File: config.mk
export PLATFORM = asap7
export DESIGN_NAME = guard_patrol
export DESIGN_NICKNAME = d
export VERILOG_FILES = /design/src/rtl/guard_pkg.sv /design/src/rtl/guard_axis_step.sv /design/src/rtl/guard_patrol.sv
export SDC_FILE = /design/constraint.sdc
export NUM_CORES = 1
export LEC_CHECK = 0
export BUFFER_PORTS_ARGS = -buffer_cell BUFx2_ASAP7_75t_R
export CAP_MARGIN = 0
export CORE_ASPECT_RATIO = 0.8
export CORE_MARGIN = 0.5
export CORE_UTILIZATION = 59
export CORNER = WC
export DETAILED_ROUTE_END_ITERATION = 7
export HOLD_SLACK_MARGIN = 15.0
export PLACE_DENSITY = 0.82
export SYNTH_ARGS = -nofsm -noshare
export SYNTH_HDL_FRONTEND = slang
export SYNTH_SLANG_ARGS = --single-unit
File: constraint.sdc
# times in ps, capacitances in fF
create_clock -name vga_clk -period 990 [get_ports vga_clk]
set_clock_uncertainty 20 [all_clocks]
set_input_delay 0 -clock vga_clk [delete_from_list [all_inputs] [get_ports vga_clk]]
set_output_delay 0 -clock vga_clk [all_outputs]
set_load 1 [all_outputs]
File: src/rtl/guard_pkg.sv
// Shared types for the guard patrol and walk animator: direction codes, patrol legs, sprite size.
package guard_pkg;

  localparam int unsigned SPRITE_W = 21;

  typedef enum logic [2:0] {
    DIR_LEFT  = 3'b000,
    DIR_RIGHT = 3'b001,
    DIR_DOWN  = 3'b010,
    DIR_UP    = 3'b011,
    DIR_NONE  = 3'b111
  } dir_t;

  typedef enum logic [2:0] {
    WALK_RIGHT,
    WALK_DOWN,
    WALK_LEFT,
    WALK_UP,
    PAUSE
  } patrol_state_t;

  function automatic patrol_state_t opposite_leg(input patrol_state_t s);
    case (s)
      WALK_RIGHT: return WALK_LEFT;
      WALK_LEFT:  return WALK_RIGHT;
      WALK_DOWN:  return WALK_UP;
      WALK_UP:    return WALK_DOWN;
      default:    return s;
    endcase
  endfunction

  // Leg entered after reaching the corner that ends leg s.
  function automatic patrol_state_t following_leg(input patrol_state_t s, input logic ccw);
    case (s)
      WALK_RIGHT: return ccw ? WALK_UP    : WALK_DOWN;
      WALK_DOWN:  return ccw ? WALK_RIGHT : WALK_LEFT;
      WALK_LEFT:  return ccw ? WALK_DOWN  : WALK_UP;
      WALK_UP:    return ccw ? WALK_LEFT  : WALK_RIGHT;
      default:    return WALK_RIGHT;
    endcase
  endfunction

  function automatic dir_t leg_dir(input patrol_state_t s);
    case (s)
      WALK_RIGHT: return DIR_RIGHT;
      WALK_DOWN:  return DIR_DOWN;
      WALK_LEFT:  return DIR_LEFT;
      WALK_UP:    return DIR_UP;
      default:    return DIR_NONE;
    endcase
  endfunction

endpackage

File: src/rtl/guard_axis_step.sv
// One-axis step toward a limit with clamping; 11-bit arithmetic so no 10-bit wrap occurs.
module guard_axis_step (
  input  logic [9:0] pos,
  input  logic [9:0] limit,
  input  logic [3:0] step,
  input  logic       dec,
  output logic [9:0] next_pos,
  output logic       at_limit
);

  logic [10:0] pos_w;
  logic [10:0] lim_w;
  logic [10:0] step_w;

  always_comb begin
    pos_w  = {1'b0, pos};
    lim_w  = {1'b0, limit};
    step_w = {7'b0, step};
    if (dec) at_limit = (pos_w <= lim_w + step_w);
    else     at_limit = (pos_w + step_w >= lim_w);
    if (at_limit) next_pos = limit;
    else if (dec) next_pos = pos - step_w[9:0];
    else          next_pos = pos + step_w[9:0];
  end

endmodule

File: src/rtl/guard_patrol.sv
// Guard patrol motion: clockwise rectangular walk with corner pauses, one step per frame tick.
// Optional GUARD_PATROL_REVERSE_EN adds a 'reverse' input that flips the patrol to counter-clockwise.
module guard_patrol
  import guard_pkg::*;
#(
  parameter logic [9:0] X_MIN        = 10'd100,
  parameter logic [9:0] X_MAX        = 10'd400,
  parameter logic [9:0] Y_MIN        = 10'd80,
  parameter logic [9:0] Y_MAX        = 10'd300,
  parameter logic [3:0] STEP         = 4'd2,
  parameter logic [7:0] PAUSE_FRAMES = 8'd30
) (
  input  logic       vga_clk,
  input  logic       Reset,
  input  logic       frame_tick,
  input  logic       enable,
  input  logic       freeze,
`ifdef GUARD_PATROL_REVERSE_EN
  input  logic       reverse,
`endif
  output logic [9:0] GuardX,
  output logic [9:0] GuardY,
  output dir_t       direction_guard,
  output logic       corner_pulse,
  output logic [7:0] lap_count
);

  patrol_state_t state, next_leg, leg;
  logic [7:0]    pause_cnt;
  logic          ccw;
  logic          adv, rev_hit, ccw_eff, horiz, hit, lap_hit;
  logic          x_at, y_at;
  logic [9:0]    x_next, y_next;

  assign adv = frame_tick & enable & ~freeze;

`ifdef GUARD_PATROL_REVERSE_EN
  assign rev_hit = adv & reverse & (state != PAUSE);
`else
  assign rev_hit = 1'b0;
`endif

  // A reverse flips the leg before the move so the guard steps the new way on the same tick.
  assign leg     = rev_hit ? opposite_leg(state) : state;
  assign ccw_eff = ccw ^ rev_hit;
  assign horiz   = (leg == WALK_RIGHT) || (leg == WALK_LEFT);
  assign hit     = horiz ? x_at : y_at;
  assign lap_hit = hit && (ccw_eff ? (leg == WALK_LEFT) : (leg == WALK_UP));

  guard_axis_step u_x_step (
    .pos      (GuardX),
    .limit    ((leg == WALK_LEFT) ? X_MIN : X_MAX),
    .step     (STEP),
    .dec      (leg == WALK_LEFT),
    .next_pos (x_next),
    .at_limit (x_at)
  );

  guard_axis_step u_y_step (
    .pos      (GuardY),
    .limit    ((leg == WALK_UP) ? Y_MIN : Y_MAX),
    .step     (STEP),
    .dec      (leg == WALK_UP),
    .next_pos (y_next),
    .at_limit (y_at)
  );

  // NOTE: all state here uses non-blocking assignments so every register samples pre-edge values.
  always_ff @(posedge vga_clk or posedge Reset) begin
    if (Reset) begin
      state           <= WALK_RIGHT;
      next_leg        <= WALK_RIGHT;
      pause_cnt       <= 8'd0;
      ccw             <= 1'b0;
      GuardX          <= X_MIN;
      GuardY          <= Y_MIN;
      direction_guard <= DIR_NONE;
      corner_pulse    <= 1'b0;
      lap_count       <= 8'd0;
    end else begin
      corner_pulse    <= 1'b0;
      direction_guard <= (enable && !freeze && state != PAUSE) ? leg_dir(state) : DIR_NONE;
      if (adv) begin
        if (state == PAUSE) begin
          if (pause_cnt == PAUSE_FRAMES - 8'd1) begin
            state     <= next_leg;
            pause_cnt <= 8'd0;
          end else begin
            pause_cnt <= pause_cnt + 8'd1;
          end
        end else begin
          ccw <= ccw_eff;
          if (horiz) GuardX <= x_next;
          else       GuardY <= y_next;
          if (hit) begin
            corner_pulse <= 1'b1;
            if (lap_hit) lap_count <= lap_count + 8'd1;
            if (PAUSE_FRAMES == 8'd0) begin
              state <= following_leg(leg, ccw_eff);
            end else begin
              state    <= PAUSE;
              next_leg <= following_leg(leg, ccw_eff);
            end
          end else begin
            state <= leg;
          end
        end
      end
    end
  end

endmodule
== Word-level counts from Yosys, hierarchy flattened ==
Index checks and enable logic that the tools add are counted.

* Add/subtract/negate cells: 10
* Order comparisons: 4
* Eq/ne operators: 7
* Multiplexer cells: 19
* Bitwise logic cells: 5
* Reductions and logical operators: 13

{| class="wikitable"
|+ Operators by type and width
! operator !! number
|-
| 2-to-1 mux 10 bit || 4
|-
| adder 10 x 2 -> 11 bit (second input constant) || 2
|-
| >= comparator 11 x 9 -> 1 bit || 2
|-
| less-or-equal comparator 10 x 11 -> 1 bit || 2
|-
| adder 10 x 2 -> 10 bit (second input constant) || 2
|-
| adder 9 x 2 -> 10 bit (second input constant) || 2
|-
| subtractor 10 x 2 -> 10 bit (second input constant) || 2
|-
| 2-to-1 mux 9 bit || 2
|-
| adder 8 x 1 -> 8 bit (second input constant) || 2
|-
| 2-to-1 mux 3 bit || 4
|-
| one-hot mux 3 bit (4 select lines) || 1
|-
| AND reduction 3 bit || 4
|-
| equality test 8 x 5 -> 1 bit (second input constant) || 1
|-
| 2-to-1 mux 8 bit || 1
|-
| equality test 3 x 2 -> 1 bit (second input constant) || 2
|-
| 2-to-1 mux 1 bit || 6
|-
| one-hot mux 2 bit (3 select lines) || 1
|-
| AND reduction 4 bit || 1
|-
| equality test 3 x 1 -> 1 bit (second input constant) || 1
|-
| equality test 3 bit (second input constant) || 1
|-
| logical AND 1 bit || 3
|-
| logical NOT 3 bit || 1
|-
| inequality test 3 bit (second input constant) || 1
|-
| NOT 1 bit || 3
|-
| other kinds (6) || 7
|}

* Register bits after elaboration: 46
* Logic and storage cells: 66

== Depth between registers and ports, before layout ==
Gate-level depths: netlist of run 1.

* Word-level depth: 9
* Gate-level depth with buffers: 16
* Gate-level depth less buffers: 14

== Cells and area by module ==
A second synthesis of run 1 with hierarchy kept.

* Cells, all modules: 660
* Area, all modules: 80.657 µm²

{| class="wikitable"
|+ By module, submodules not included
! module !! instances !! cells each !! area an instance (µm²)
|-
| guard_axis_step || 2 || 223 || 24.582
|-
| guard_patrol || 1 || 214 || 31.493
|}

== Worst setup path after synthesis of run 1 ==
Ideal clock, no wire load.

* Path kind: reg-to-reg
* Start: reg state[0]
* End: reg GuardX[8]
* Setup time: 41.9 ps
* Arrival: 651.4 ps
* Setup slack: 276.8 ps
* Cell stages (with the launch flop): 17
* Path buffers: 2
* Cell sequence: DFFASRHQNx1 BUFx6f INVx2 OR3x1 BUFx4f INVx5 FAx1 INVx1 FAx1 OA21x2 AO21x1 FAx1 FAx1 XNOR2x2 NAND2x1 OA21x2 OAI22x1

* Cells in the longest elaborated chain, start to end: 6
* Elaborated cells on any way between the ends: 13
* Those cells by class: add/sub: 1; order compare: 2; eq/ne: 2; mux: 4; bitwise: 1; reduce/logical: 3

{| class="wikitable"
|+ Ends and longest elaborated chain
! element !! line !! source
|-
| from (decl) || guard_patrol.sv:28 || <nowiki>patrol_state_t state, next_leg, leg;</nowiki>
|-
| from (signal assigned) || guard_patrol.sv:86 || <nowiki>state <= next_leg;</nowiki>
|-
| from (signal assigned) || guard_patrol.sv:99 || <nowiki>state <= following_leg(leg, ccw_eff);</nowiki>
|-
| from (signal assigned) || guard_patrol.sv:105 || <nowiki>state <= leg;</nowiki>
|-
| equality test 3 x 2 -> 1 bit || guard_patrol.sv:46, guard_patrol.sv:52, guard_patrol.sv:54 ||
|-
| 2-to-1 mux 9 bit || guard_patrol.sv:52 || <nowiki>.limit ((leg == WALK_LEFT) ? X_MIN : X_MAX),</nowiki>
|-
| adder 9 x 2 -> 10 bit || guard_axis_step.sv:19 || <nowiki>if (dec) at_limit = (pos_w <= lim_w + step_w);</nowiki>
|-
| less-or-equal comparator 10 x 11 -> 1 bit || guard_axis_step.sv:19 ||
|-
| 2-to-1 mux 1 bit || guard_axis_step.sv:19 ||
|-
| 2-to-1 mux 10 bit || guard_axis_step.sv:21 || <nowiki>if (at_limit) next_pos = limit;</nowiki>
|-
| to (signal assigned) || guard_patrol.sv:93 || <nowiki>if (horiz) GuardX <= x_next;</nowiki>
|-
| to (decl) || guard_patrol.sv:21 || <nowiki>output logic [9:0] GuardX,</nowiki>
|}

Parallel ways exist; a longest one is shown, timed or not.
A chain may end at the register's enable or synchronous reset.

== Worst setup path in the final report of run 1 ==
* Start: reg state[0]
* End: reg GuardX[9]

The elaborated chain is that of the path after synthesis.

==> Flow_metrics.wiki, run 1 <==
{| class="wikitable"
! Metric !! Value
|-
| Number of clock buffers inserted by TritonCTS || 5
|-
| Power density over cell area || 3741 mW/mm^2
|-
| Buffer depth of the longest clock path || 2
|-
| Critical path launch point type || flop
|-
| Area growth from synthesis to layout || 11.88%
|-
| Total global-route track usage || 0.1078
|-
| Buffer type at the clock tree root || BUFx2_ASAP7_75t_R
|-
| Min cycle time layout || 830.4 ps
|-
| Fraction of final layout cells with drive strength greater than 1 || 0.3116
|-
| Pin count of the biggest net entering global routing || 36
|-
| Synth Area per Inst || 0.1337 sq um
|-
| Remaining max-slew budget at the tightest pin || 0.2237
|-
| Total number of H-tree levels || 2
|-
| Routed WL per cell || 1.758 um
|-
| Outcome || finished, final reports clean
|-
| Warning count from the yosys run || 1
|-
| Endpoint arrival time on the critical path || 864 ps
|-
| Synthesized instance count || 326
|-
| Synth unique cells || 42
|-
| Number of pins exceeding their max-slew limit in the final report || 0
|-
| Total Nets Final || 408
|-
| # fillers || 375
|-
| Global-route congestion overflow total || 0
|-
| Total wirelength of the detailed-routed design || 798 um
|-
| Ant diodes || 0
|-
| Delay-heaviest family, CP || buffers and inverters
|-
| Post-route clock period utilization || 0.8388
|-
| Critical path endpoint category || flop
|-
| Mapped cell area || 43.58 sq um
|-
| Placeable Area || 72.26 sq um
|-
| Most common flop cell mapped by yosys || DFFASRHQNx1_ASAP7_75t_R
|-
| Later-pin clock latency in the skew report || 84 ps
|-
| Maximum vdd drop || 1270 uV
|-
| Count of placed standard cells including taps || 432
|-
| Via/cell ratio || 7.267
|-
| Utilization after layout || 0.6747
|-
| Number of buffers added on ports || 34
|-
| Antenna Violating Nets Remaining || 0
|-
| Final cell count without fillers || 454
|-
| Series of cell instances along the critical path || INVx2 -> OR3x1 -> INVx5 -> FAx1 -> INVx1 -> FAx1 -> OA21x2 -> AO21x1 -> FAx1 -> INVx1 -> AND4x1 -> AO21x1 -> XNOR2x2 -> OAI22x1
|-
| Fmax || 1204 MHz
|-
| Number of hold violations in the final report || 0
|-
| Initial DRT Pass Iterations || 4
|-
| Half-perimeter wire length after placement || 565.8 um
|-
| Leakage power || 518.7 nW
|-
| Max Cap Viol || 0
|-
| Horizontal extent of the die || 10.61 um
|-
| Clock sink total || 43
|-
| Detailed-route DRC error count || 0
|-
| Clock tree from TritonCTS || built
|-
| Routability cong. || 0.5922
|-
| Die Height || 8.686 um
|-
| Transition time at the pin with the least slew margin || 248.4 ps
|-
| Die Footprint || 92.14 sq um
|-
| Maximum net fanout on the critical path || 10
|-
| Type of the worst setup path || reg -> reg
|-
| Setup TNS || 0 ps
|-
| Clock slew seen by the registers of the worst setup and hold paths || 63 ps
|-
| Slowest stage cell, crit path || DFFASRHQNx1_ASAP7_75t_R
|-
| Overall via count from detail_route || 3299
|-
| Count of pins on the block boundary || 37
|-
| First-iteration detailed-routing DRC count || 112
|-
| Area used by multi-input combinational logic || 22.15 sq um
|-
| Fraction of synthesis flops using an asynchronous set or reset pin || 1.000
|-
| Number of setup buffers added after CTS || 0
|-
| Class of the worst hold path || in -> reg
|-
| Max stage delay on crit path || 152 ps
|-
| Vias in the first global route || 2850
|-
| Sequential cell area || 16.30 sq um
|-
| Critical path buffer and inverter count || 4
|-
| First-pass GRT wire length || 1297 um
|-
| Seq cells post-synth || 43
|-
| Starting density of the core || 0.6031
|-
| RSZ-0062 raised after global routing || false
|-
| Cell seen most often among critical-path stages || FAx1_ASAP7_75t_R
|-
| Standard-cell rows || 28
|-
| Data required time of the worst path || 1023 ps
|-
| Seq/Total Area, Yosys || 0.3740
|-
| Final setup fails || 0
|}
power breakdown:
part           total (mW)  leakage [nW]  internal (mW)  switching [mW]
registers          0.0779           106         0.0559          0.0219
logic              0.0863           406         0.0439          0.0419
clock network      0.0182          7.19        0.00489          0.0133
metrics by stage:
stage               power [mW]  hold slack (ps)  setup slack (ps)  cell area (sq um)
global route            0.1891            17.78             127.8              48.76
global placement        0.1614         0.002304             182.1              47.14
floorplan               0.1528            5.156             276.8              45.46
detailed placement      0.1630            1.261             170.2              47.14
CTS                     0.1813            16.88             161.8              48.76
finish                  0.1824            16.28             159.6              48.76
tightest hold or removal path, cell delays in order:
cell                delay (ps)
BUFx2_ASAP7_75t_R           19
BUFx2_ASAP7_75t_R           23
BUFx2_ASAP7_75t_R           25
BUFx2_ASAP7_75t_R           29
AND4x1_ASAP7_75t_R          45
INVx1_ASAP7_75t_R           13
synthesized netlist by cell type (all sizes together), types with 5 or more instances:
cell type  instances  area [sq um]
AND2              10        0.8748
AND3              13         1.137
AND4              16         1.648
AO21              19         1.662
AO221              6        0.8894
BUF               28         2.522
DFFASRHQN         43         16.30
FA                 5         1.021
INV               54         2.522
NAND2              7        0.6124
NOR2               7        0.6124
OA21              19         1.939
OA211              7        0.8165
OAI21             10         1.166
OAI22              6        0.8748
OR2                8        0.7873
OR3               23         2.027
OR5                7        0.8165
XNOR2             10         1.662
XOR2               5        0.8019
registers in the layout, summed over array words and instances, names as in the netlist:
signal and flops:
GuardX 9, GuardY 9, lap_count 8, pause_cnt 8
direction_guard 3, state 3, next_leg 2, corner_pulse 1
cell type report:
type | count | share of cell area
inverters | 54 | 0.05203
clock inverters | 2 | 0.003289
well taps | 56 | 0.03349
flip-flops and latches | 43 | 0.3343
clock buffers | 5 | 0.007476
multi-input cells | 199 | 0.4542
tie cells | 45 | 0.04037
repair buffers | 50 | 0.07476
cell usage in the layout, fill, tap and decap left out, types with 6 or more instances in the layout:
cell	count
BUFx2_ASAP7_75t_R	55
INVx1_ASAP7_75t_R	48
DFFASRHQNx1_ASAP7_75t_R	43
TIEHIx1_ASAP7_75t_R	43
OR3x1_ASAP7_75t_R	22
AO21x1_ASAP7_75t_R	19
OA21x2_ASAP7_75t_R	19
AND4x1_ASAP7_75t_R	15
AND3x1_ASAP7_75t_R	13
AND2x2_ASAP7_75t_R	10
OAI21x1_ASAP7_75t_R	10
OA211x2_ASAP7_75t_R	7
NOR2x1_ASAP7_75t_R	7
NAND2x1_ASAP7_75t_R	7
OR2x2_ASAP7_75t_R	7
OR5x1_ASAP7_75t_R	7
OAI22x1_ASAP7_75t_R	6
XNOR2x2_ASAP7_75t_R	6
per-layer routing:
layer | vias up | routed length, um | GRT usage
M1 | 1199 | - | -
M2 | 1773 | 274 | 0.2681
M3 | 292 | 407 | 0.2161
M4 | 31 | 96 | 0.02267
M5 | 4 | 16 | 0.02058
M6 | 0 | 2 | 0
M7 | - | 0 | 0
cells by family (layout without fill, tap and decap cells):
group / after synthesis / count (layout) / share of synthesized area
fa+ha+maj: 5 / 5 / 0.02342
flops: 43 / 43 / 0.3740
other cells: 2 / 45 / 0.002007
compound gates: 79 / 79 / 0.2091
buf+inv: 82 / 111 / 0.1158
simple gates: 100 / 100 / 0.2191
xor+xnor: 15 / 15 / 0.05654
path summary, 6_finish.rpt:
kind	start	to	slack (ps)	depth (start not counted)
worst max register to register	state[0]	GuardX[9]	160	14
worst min register to register	next_leg[1]	state[1]	54	1
worst max-delay path	state[0]	GuardX[9]	160	14
worst min-delay path	enable	direction_guard[1]	16	6
min in group asynchronous	Reset	GuardX[3]	23	7
max in group asynchronous	Reset	GuardY[4]	754	7
timing repair:
item,in CTS,in global routing
gates resized for setup,0,0
hold buffers,15,0
hold endpoints to repair,15,0
Power figures use the tool's default switching activity.
==> run 2, diff against run 1 <==
--- a/config.mk
+++ b/config.mk
@@ -9,11 +9,11 @@
 export CAP_MARGIN = 0
 export CORE_ASPECT_RATIO = 0.8
 export CORE_MARGIN = 0.5
-export CORE_UTILIZATION = 59
+export CORE_UTILIZATION = 54
 export CORNER = WC
 export DETAILED_ROUTE_END_ITERATION = 7
 export HOLD_SLACK_MARGIN = 15.0
-export PLACE_DENSITY = 0.82
+export PLACE_DENSITY = 0.79
 export SYNTH_ARGS = -nofsm -noshare
 export SYNTH_HDL_FRONTEND = slang
 export SYNTH_SLANG_ARGS = --single-unit
==> constraint.sdc (replaced) <==
# times in ps, capacitances in fF
create_clock -name vga_clk -period 720 [get_ports vga_clk]
set_clock_uncertainty 20 [all_clocks]
set_input_delay 0 -clock vga_clk [delete_from_list [all_inputs] [get_ports vga_clk]]
set_output_delay 0 -clock vga_clk [all_outputs]
set_load 1 [all_outputs]
==> Flow_metrics.wiki, run 2 (synthesis gave the netlist of run 1 again) <==
{| class="wikitable"
! Metric !! Value
|-
| Standard-cell rows || 29 (+3.6%)
|-
| Number of buffers added on ports || 34 (unchanged)
|-
| Number of clock buffers inserted by TritonCTS || 5 (unchanged)
|-
| Vias in the first global route || 3003 (+5.4%)
|-
| Starting density of the core || 0.5571 (-0.04598)
|-
| Half-perimeter wire length after placement || 588.6 um (+4.0%)
|-
| Die Footprint || 99.76 sq um (+8.3%)
|-
| Count of cells along the worst register-to-register path || 14 (unchanged)
|-
| Initial DRT Pass Iterations || 4 (unchanged)
|-
| Later-pin clock latency in the skew report || 84 ps (about the same)
|-
| Horizontal extent of the die || 11.04 um (+4.1%)
|-
| Final Hold Slack || 18.36 ps (+2.080 ps)
|-
| Power density over cell area || 5264 mW/mm^2 (+41%)
|-
| Buffer depth of the longest clock path || 2 (unchanged)
|-
| Total Nets Final || 423 (+3.7%)
|-
| Final setup fails || 0 (unchanged)
|-
| Fraction of final layout cells with drive strength greater than 1 || 0.3382 (+0.02661)
|-
| Leakage power || 546.1 nW (+5.3%)
|-
| Max stage delay on crit path || 113 ps (-39 ps)
|-
| Class of the worst hold path || in -> async
|-
| Global-route congestion overflow total || 0 (unchanged)
|-
| Most common cell after layout, fill and taps aside || BUFx2_ASAP7_75t_R
|-
| Largest registers || GuardX: 9 flops, GuardY: 9 flops
|-
| Number of pins exceeding their max-slew limit in the final report || 0 (unchanged)
|-
| Min cycle time layout || 704.9 ps (-125.5 ps)
|-
| Max Cap Viol || 0 (unchanged)
|-
| Remaining max-slew budget at the tightest pin || 0.4769 (+0.2532)
|-
| Die Height || 9.034 um (+4.0%)
|-
| Maximum net fanout on the critical path || 7 (-3)
|-
| Buffer type at the clock tree root || BUFx2_ASAP7_75t_R
|-
| Routability cong. || 0.6068 (+2.5%)
|-
| Area post-placement || 48.14 sq um (+2.1%)
|-
| # fillers || 422 (+13%)
|-
| Clock slew seen by the registers of the worst setup and hold paths || 66 ps (+3 ps)
|-
| Fmax || 1419 MHz (+18%)
|-
| Routed WL per cell || 1.701 um (-3.2%)
|-
| Area growth from synthesis to layout || 15.76%
|-
| Total power after layout || 265.5 uW (+46%)
|-
| Maximum vdd drop || 1935 uV (+52%)
|-
| Transition time at the pin with the least slew margin || 167.4 ps (-81.04 ps)
|-
| First-iteration detailed-routing DRC count || 73 (-35%)
|-
| Final cell count without fillers || 472 (+4.0%)
|-
| Clock sink total || 43 (unchanged)
|-
| Count of placed standard cells including taps || 447 (+3.5%)
|-
| Outcome || finished, final reports clean
|-
| Ant diodes || 0 (unchanged)
|-
| PostCTS Resize Cnt || 0 (unchanged)
|-
| Total wirelength of the detailed-routed design || 803 um (+0.63%)
|-
| Pin count of the biggest net entering global routing || 25 (-31%)
|-
| Total number of H-tree levels || 2 (unchanged)
|-
| Number of hold violations in the final report || 0 (unchanged)
|-
| Fin area || 50.45 sq um (+3.5%)
|-
| Series of cell instances along the critical path || INVx2 -> OR3x1 -> INVx5 -> FAx1 -> INVx1 -> FAx1 -> AO21x1 -> AO21x1 -> FAx1 -> INVx1 -> AND4x1 -> AO21x1 -> XNOR2x2 -> OAI22x1
|-
| Clock tree from TritonCTS || built
|-
| Detailed-route DRC error count || 0 (unchanged)
|-
| Leading cell types in the layout, fill and taps excluded || BUFx2_ASAP7_75t_R (70), INVx1_ASAP7_75t_R (48), DFFASRHQNx1_ASAP7_75t_R (43), TIEHIx1_ASAP7_75t_R (43), OR3x1_ASAP7_75t_R (22)
|-
| First-pass GRT wire length || 1342 um (+3.5%)
|-
| Type of the worst setup path || reg -> reg
|-
| Antenna Violating Nets Remaining || 0 (unchanged)
|-
| Slowest stage cell, crit path || DFFASRHQNx1_ASAP7_75t_R
|-
| Endpoint arrival time on the critical path || 737 ps (-127 ps)
|-
| Count of pins on the block boundary || 37 (unchanged)
|-
| Total global-route track usage || 0.1043 (-0.003474)
|-
| Data required time of the worst path || 752 ps (-271 ps)
|-
| Critical path endpoint category || flop
|-
| Critical path launch point type || flop
|-
| Via/cell ratio || 6.992 (-3.8%)
|-
| Placeable Area || 78.22 sq um (+8.3%)
|-
| Utilization after layout || 0.6449 (-0.02982)
|-
| Overall via count from detail_route || 3300 (+0.030%)
|-
| Post-route clock period utilization || 0.9791 (+0.1403)
|}
-- run 2: cell types whose count changed in the layout (fill, tap and decap cells not counted), sizes merged --
cell / change
BUF: +17
CKINVDC: +1
INV: -2
-- run 2: worst paths after layout --
check / start / end / slack, ps
hold reg to reg: next_leg[0] / state[0] / 54
hold / removal: Reset / state[0] / 18
min in group vga_clk: frame_tick / pause_cnt[0] / 31
setup reg to reg: state[0] / GuardX[9] / 15
setup / recovery: state[0] / GuardX[9] / 15
max in group asynchronous: Reset / direction_guard[1] / 557
-- run 2: layout make-up --
class	count	area [sq um]	area share
Clock inverter	1	0.3208	0.006358
Tie cell	45	1.968	0.03902
Tap cell	58	1.691	0.03353
Clock buffer	7	0.7436	0.01474
Sequential cell	43	16.30	0.3231
Timing Repair Buffer	65	4.739	0.09393
Multi-Input combinational cell	199	22.15	0.4390
Inverter	54	2.537	0.05029
-- run 2: repair_timing --
| action | CTS | global route |
|---|---|---|
| hold buffers | 16 | 0 |
| endpoints found under the setup margin | 0 | 1 |
| hold endpoints to repair | 24 | 0 |
| setup buffers | 0 | 1 |
-- run 2: metrics by stage --
stage / setup TNS, ps / worst slack (ps)
6_report: 0 / 15.05
3_5_place_dp: 0 / 26.09
3_3_place_gp: 0 / 41.75
2_1_floorplan: 0 / 6.782
5_1_grt: -3.556 / -3.556
4_1_cts: 0 / 15.11
-- run 2: report_power, final --
group | switching (mW) | internal (mW)
Combinational | 0.0657 | 0.0652
Sequential | 0.0232 | 0.0768
Clock | 0.0192 | 0.0148
-- run 2: worst max-delay path: cells and delay by family, from the launching register on --
| kind | cells | cell delay [ps] |
|---|---|---|
| fa+ha+maj | 3 | 138 |
| compound gates | 4 | 129 |
| buf+inv | 4 | 118 |
| flops | 1 | 113 |
| simple gates | 2 | 101 |
| xor+xnor | 1 | 55 |
-- run 2: layer usage --
metal | wire length [um] | global-route usage
M5 | 18 | 0.02363
M2 | 290 | 0.2468
M6 | 0 | 0
M7 | 0 | 0
M4 | 87 | 0.02425
M3 | 406 | 0.2134
==> run 3, diff against run 2 <==
--- a/config.mk
+++ b/config.mk
@@ -9,11 +9,10 @@
 export CAP_MARGIN = 0
 export CORE_ASPECT_RATIO = 0.8
 export CORE_MARGIN = 0.5
-export CORE_UTILIZATION = 54
+export CORE_UTILIZATION = 30
 export CORNER = WC
 export DETAILED_ROUTE_END_ITERATION = 7
 export HOLD_SLACK_MARGIN = 15.0
-export PLACE_DENSITY = 0.79
 export SYNTH_ARGS = -nofsm -noshare
 export SYNTH_HDL_FRONTEND = slang
 export SYNTH_SLANG_ARGS = --single-unit
==> Flow_metrics.wiki, run 3 (synthesis gave the netlist of run 1 again) <==
{| class="wikitable"
! Metric !! Value
|-
| Max stage delay on crit path || 115 ps (+2 ps)
|-
| Maximum vdd drop || 1361 uV (-30%)
|-
| Cell internal pwr || 159.7 uW (+1.9%)
|-
| Final cell count without fillers || 488 (+3.4%)
|-
| Horizontal extent of the die || 14.48 um (+31%)
|-
| Transition time at the pin with the least slew margin || 157.6 ps (-9.829 ps)
|-
| Slowest stage cell, crit path || DFFASRHQNx1_ASAP7_75t_R
|-
| Overall via count from detail_route || 3305 (+0.15%)
|-
| Fmax || 1429 MHz (+0.72%)
|-
| Buffer type at the clock tree root || BUFx4_ASAP7_75t_R
|-
| Number of buffers added on ports || 34 (unchanged)
|-
| Total power after layout || 266.9 uW (+0.51%)
|-
| Clock tree from TritonCTS || built
|-
| Routability cong. || 0.5693 (-6.2%)
|-
| PostCTS Resize Cnt || 0 (unchanged)
|-
| Sw frac || 0.3994 (-0.007993)
|-
| Ant diodes || 0 (unchanged)
|-
| Area growth from synthesis to layout || 16.12%
|-
| Number of hold violations in the final report || 0 (unchanged)
|-
| Series of cell instances along the critical path || INVx4 -> BUFx2 -> OR3x2 -> INVx3 -> FAx1 -> AND2x2 -> AO21x1 -> OA31x2 -> OA21x2 -> NOR2x1 -> OR5x1 -> XNOR2x2
|-
| Fin area || 50.61 sq um (+0.32%)
|-
| Total Nets Final || 419 (-0.95%)
|-
| Maximum net fanout on the critical path || 12 (+5)
|-
| Final setup fails || 0 (unchanged)
|-
| Starting density of the core || 0.3090 (-0.2481)
|-
| Via/cell ratio || 6.773 (-3.1%)
|-
| Fraction of final layout cells with drive strength greater than 1 || 0.3317 (-0.006457)
|-
| Buffer depth of the longest clock path || 2 (unchanged)
|-
| Die Footprint || 170.5 sq um (+71%)
|-
| Critical path launch point type || flop
|-
| Clock slew seen by the registers of the worst setup and hold paths || 37 ps (-29 ps)
|-
| Number of setup buffers added after CTS || 0 (unchanged)
|-
| Routed WL per cell || 1.803 um (+6.0%)
|-
| Area post-placement || 48.73 sq um (+1.2%)
|-
| Delay-heaviest family, CP || simple AND/OR/NAND/NOR gates
|-
| Setup TNS || 0 ps (unchanged)
|-
| Half-perimeter wire length after placement || 644.5 um (+9.5%)
|-
| First-pass GRT wire length || 1438 um (+7.2%)
|-
| Global-route congestion overflow total || 0 (unchanged)
|-
| Sw Pwr || 106.6 uW (-1.5%)
|-
| Most common cell after layout, fill and taps aside || BUFx2_ASAP7_75t_R
|-
| Count of pins on the block boundary || 37 (unchanged)
|-
| # fillers || 724 (+72%)
|-
| Later-pin clock latency in the skew report || 82 ps (-2 ps)
|-
| Endpoint arrival time on the critical path || 733 ps (-4 ps)
|-
| Antenna Violating Nets Remaining || 0 (unchanged)
|-
| Detailed-route DRC error count || 0 (unchanged)
|-
| Critical path endpoint category || flop
|-
| Standard-cell rows || 39 (+34%)
|-
| Initial DRT Pass Iterations || 4 (unchanged)
|-
| Relative contribution of the clock network to total power || 0.132 (+0.004)
|-
| Count of placed standard cells including taps || 467 (+4.5%)
|-
| Leakage power || 541.8 nW (-0.78%)
|-
| Class of the worst hold path || in -> reg
|-
| Vias in the first global route || 2951 (-1.7%)
|-
| Total global-route track usage || 0.06550 (-0.03880)
|-
| Min cycle time layout || 699.9 ps (-5.016 ps)
|-
| Logic pwr share || 0.492 (-0.003)
|-
| Number of pins exceeding their max-slew limit in the final report || 0 (unchanged)
|-
| Pin count of the biggest net entering global routing || 22 (-12%)
|-
| Max Cap Viol || 0 (unchanged)
|-
| Utilization after layout || 0.3589 (-0.2860)
|-
| Part of the power in registers || 0.375 (-0.002)
|-
| Total wirelength of the detailed-routed design || 880 um (+9.6%)
|-
| Data required time of the worst path || 753 ps (about the same)
|-
| Type of the worst setup path || reg -> reg
|-
| Remaining max-slew budget at the tightest pin || 0.5076 (+0.03071)
|-
| Leading cell types in the layout, fill and taps excluded || BUFx2_ASAP7_75t_R (62), INVx1_ASAP7_75t_R (48), DFFASRHQNx1_ASAP7_75t_R (43), TIEHIx1_ASAP7_75t_R (43), OR3x1_ASAP7_75t_R (22)
|-
| First-iteration detailed-routing DRC count || 106 (+45%)
|-
| Power density over cell area || 5274 mW/mm^2 (+0.19%)
|-
| Clock sink total || 43 (unchanged)
|-
| Placeable Area || 141.0 sq um (+80%)
|-
| Number of clock buffers inserted by TritonCTS || 5 (unchanged)
|-
| Total number of H-tree levels || 2 (unchanged)
|-
| RSZ-0062 raised after global routing || true
|-
| Post-route clock period utilization || 0.9721 (-0.006967)
|-
| Largest registers || GuardX: 9 flops, GuardY: 9 flops
|-
| Die Height || 11.78 um (+30%)
|-
| Critical path buffer and inverter count || 3 (-1)
|-
| Outcome || finished, final reports clean
|}
-- run 3: cell types whose count changed in the layout (fill, tap and decap cells not counted), sizes merged --
| cell | change |
|---|---|
| CKINVDC | -1 |
| BUF | -3 |
-- run 3: area by class of cell --
type	count	area, sq um	share of cell area
multi-input cells	199	22.15	0.4376
well taps	78	2.274	0.04494
tie cells	45	1.968	0.03889
inverters	54	2.537	0.05013
flip-flops and latches	43	16.30	0.3221
clock buffers	8	0.9331	0.01844
repair buffers	61	4.447	0.08787
-- run 3: worst paths after layout --
check	from	end	slack [ps]	depth (start not counted)
worst max-delay path	state[2]	lap_count[5]	20	12
worst min-delay path	freeze	direction_guard[2]	17	5
worst max register to register	state[2]	lap_count[5]	20	12
worst min register to register	next_leg[1]	state[1]	59	1
max in group asynchronous	Reset	lap_count[2]	521	7
min in group asynchronous	Reset	GuardX[2]	24	6
-- run 3: worst min-delay path, stage by stage --
cell and delay [ps]:
BUFx2_ASAP7_75t_R 19, BUFx2_ASAP7_75t_R 23, BUFx2_ASAP7_75t_R 25, OR3x1_ASAP7_75t_R 22, BUFx2_ASAP7_75t_R 24
-- run 3: metal layers --
metal  vias up  wire (um)  GRT usage
M7           -          0          0
M6           0          0          0
M5           0         19    0.01438
M4          26         91    0.02392
M3         226        400     0.1180
M2        1831        369     0.1662
M1        1222          -          -
-- run 3: metrics by stage --
stage | setup WS [ps] | hold slack [ps]
2_1_floorplan | 6.782 | 5.156
3_3_place_gp | 37.96 | 35.39
3_5_place_dp | 27.37 | 36.43
4_1_cts | 23.94 | 17.41
5_1_grt | -3.916 | 16.52
6_report | 20.07 | 16.99
-- run 3: power groups by stage --
stage	clock, mW	sequential [mW]	combinational (mW)
after floorplan	0	0.0942	0.116
after global placement	0	0.101	0.129
after detailed placement	0	0.102	0.129
after CTS	0.0365	0.100	0.131
after global routing	0.0380	0.102	0.138
final	0.0354	0.100	0.131
-- run 3: what timing repair did --
action                                  in CTS  in global routing
endpoints found under the setup margin       0                  1
hold endpoints to repair                    26                  0
hold buffers                                13                  0
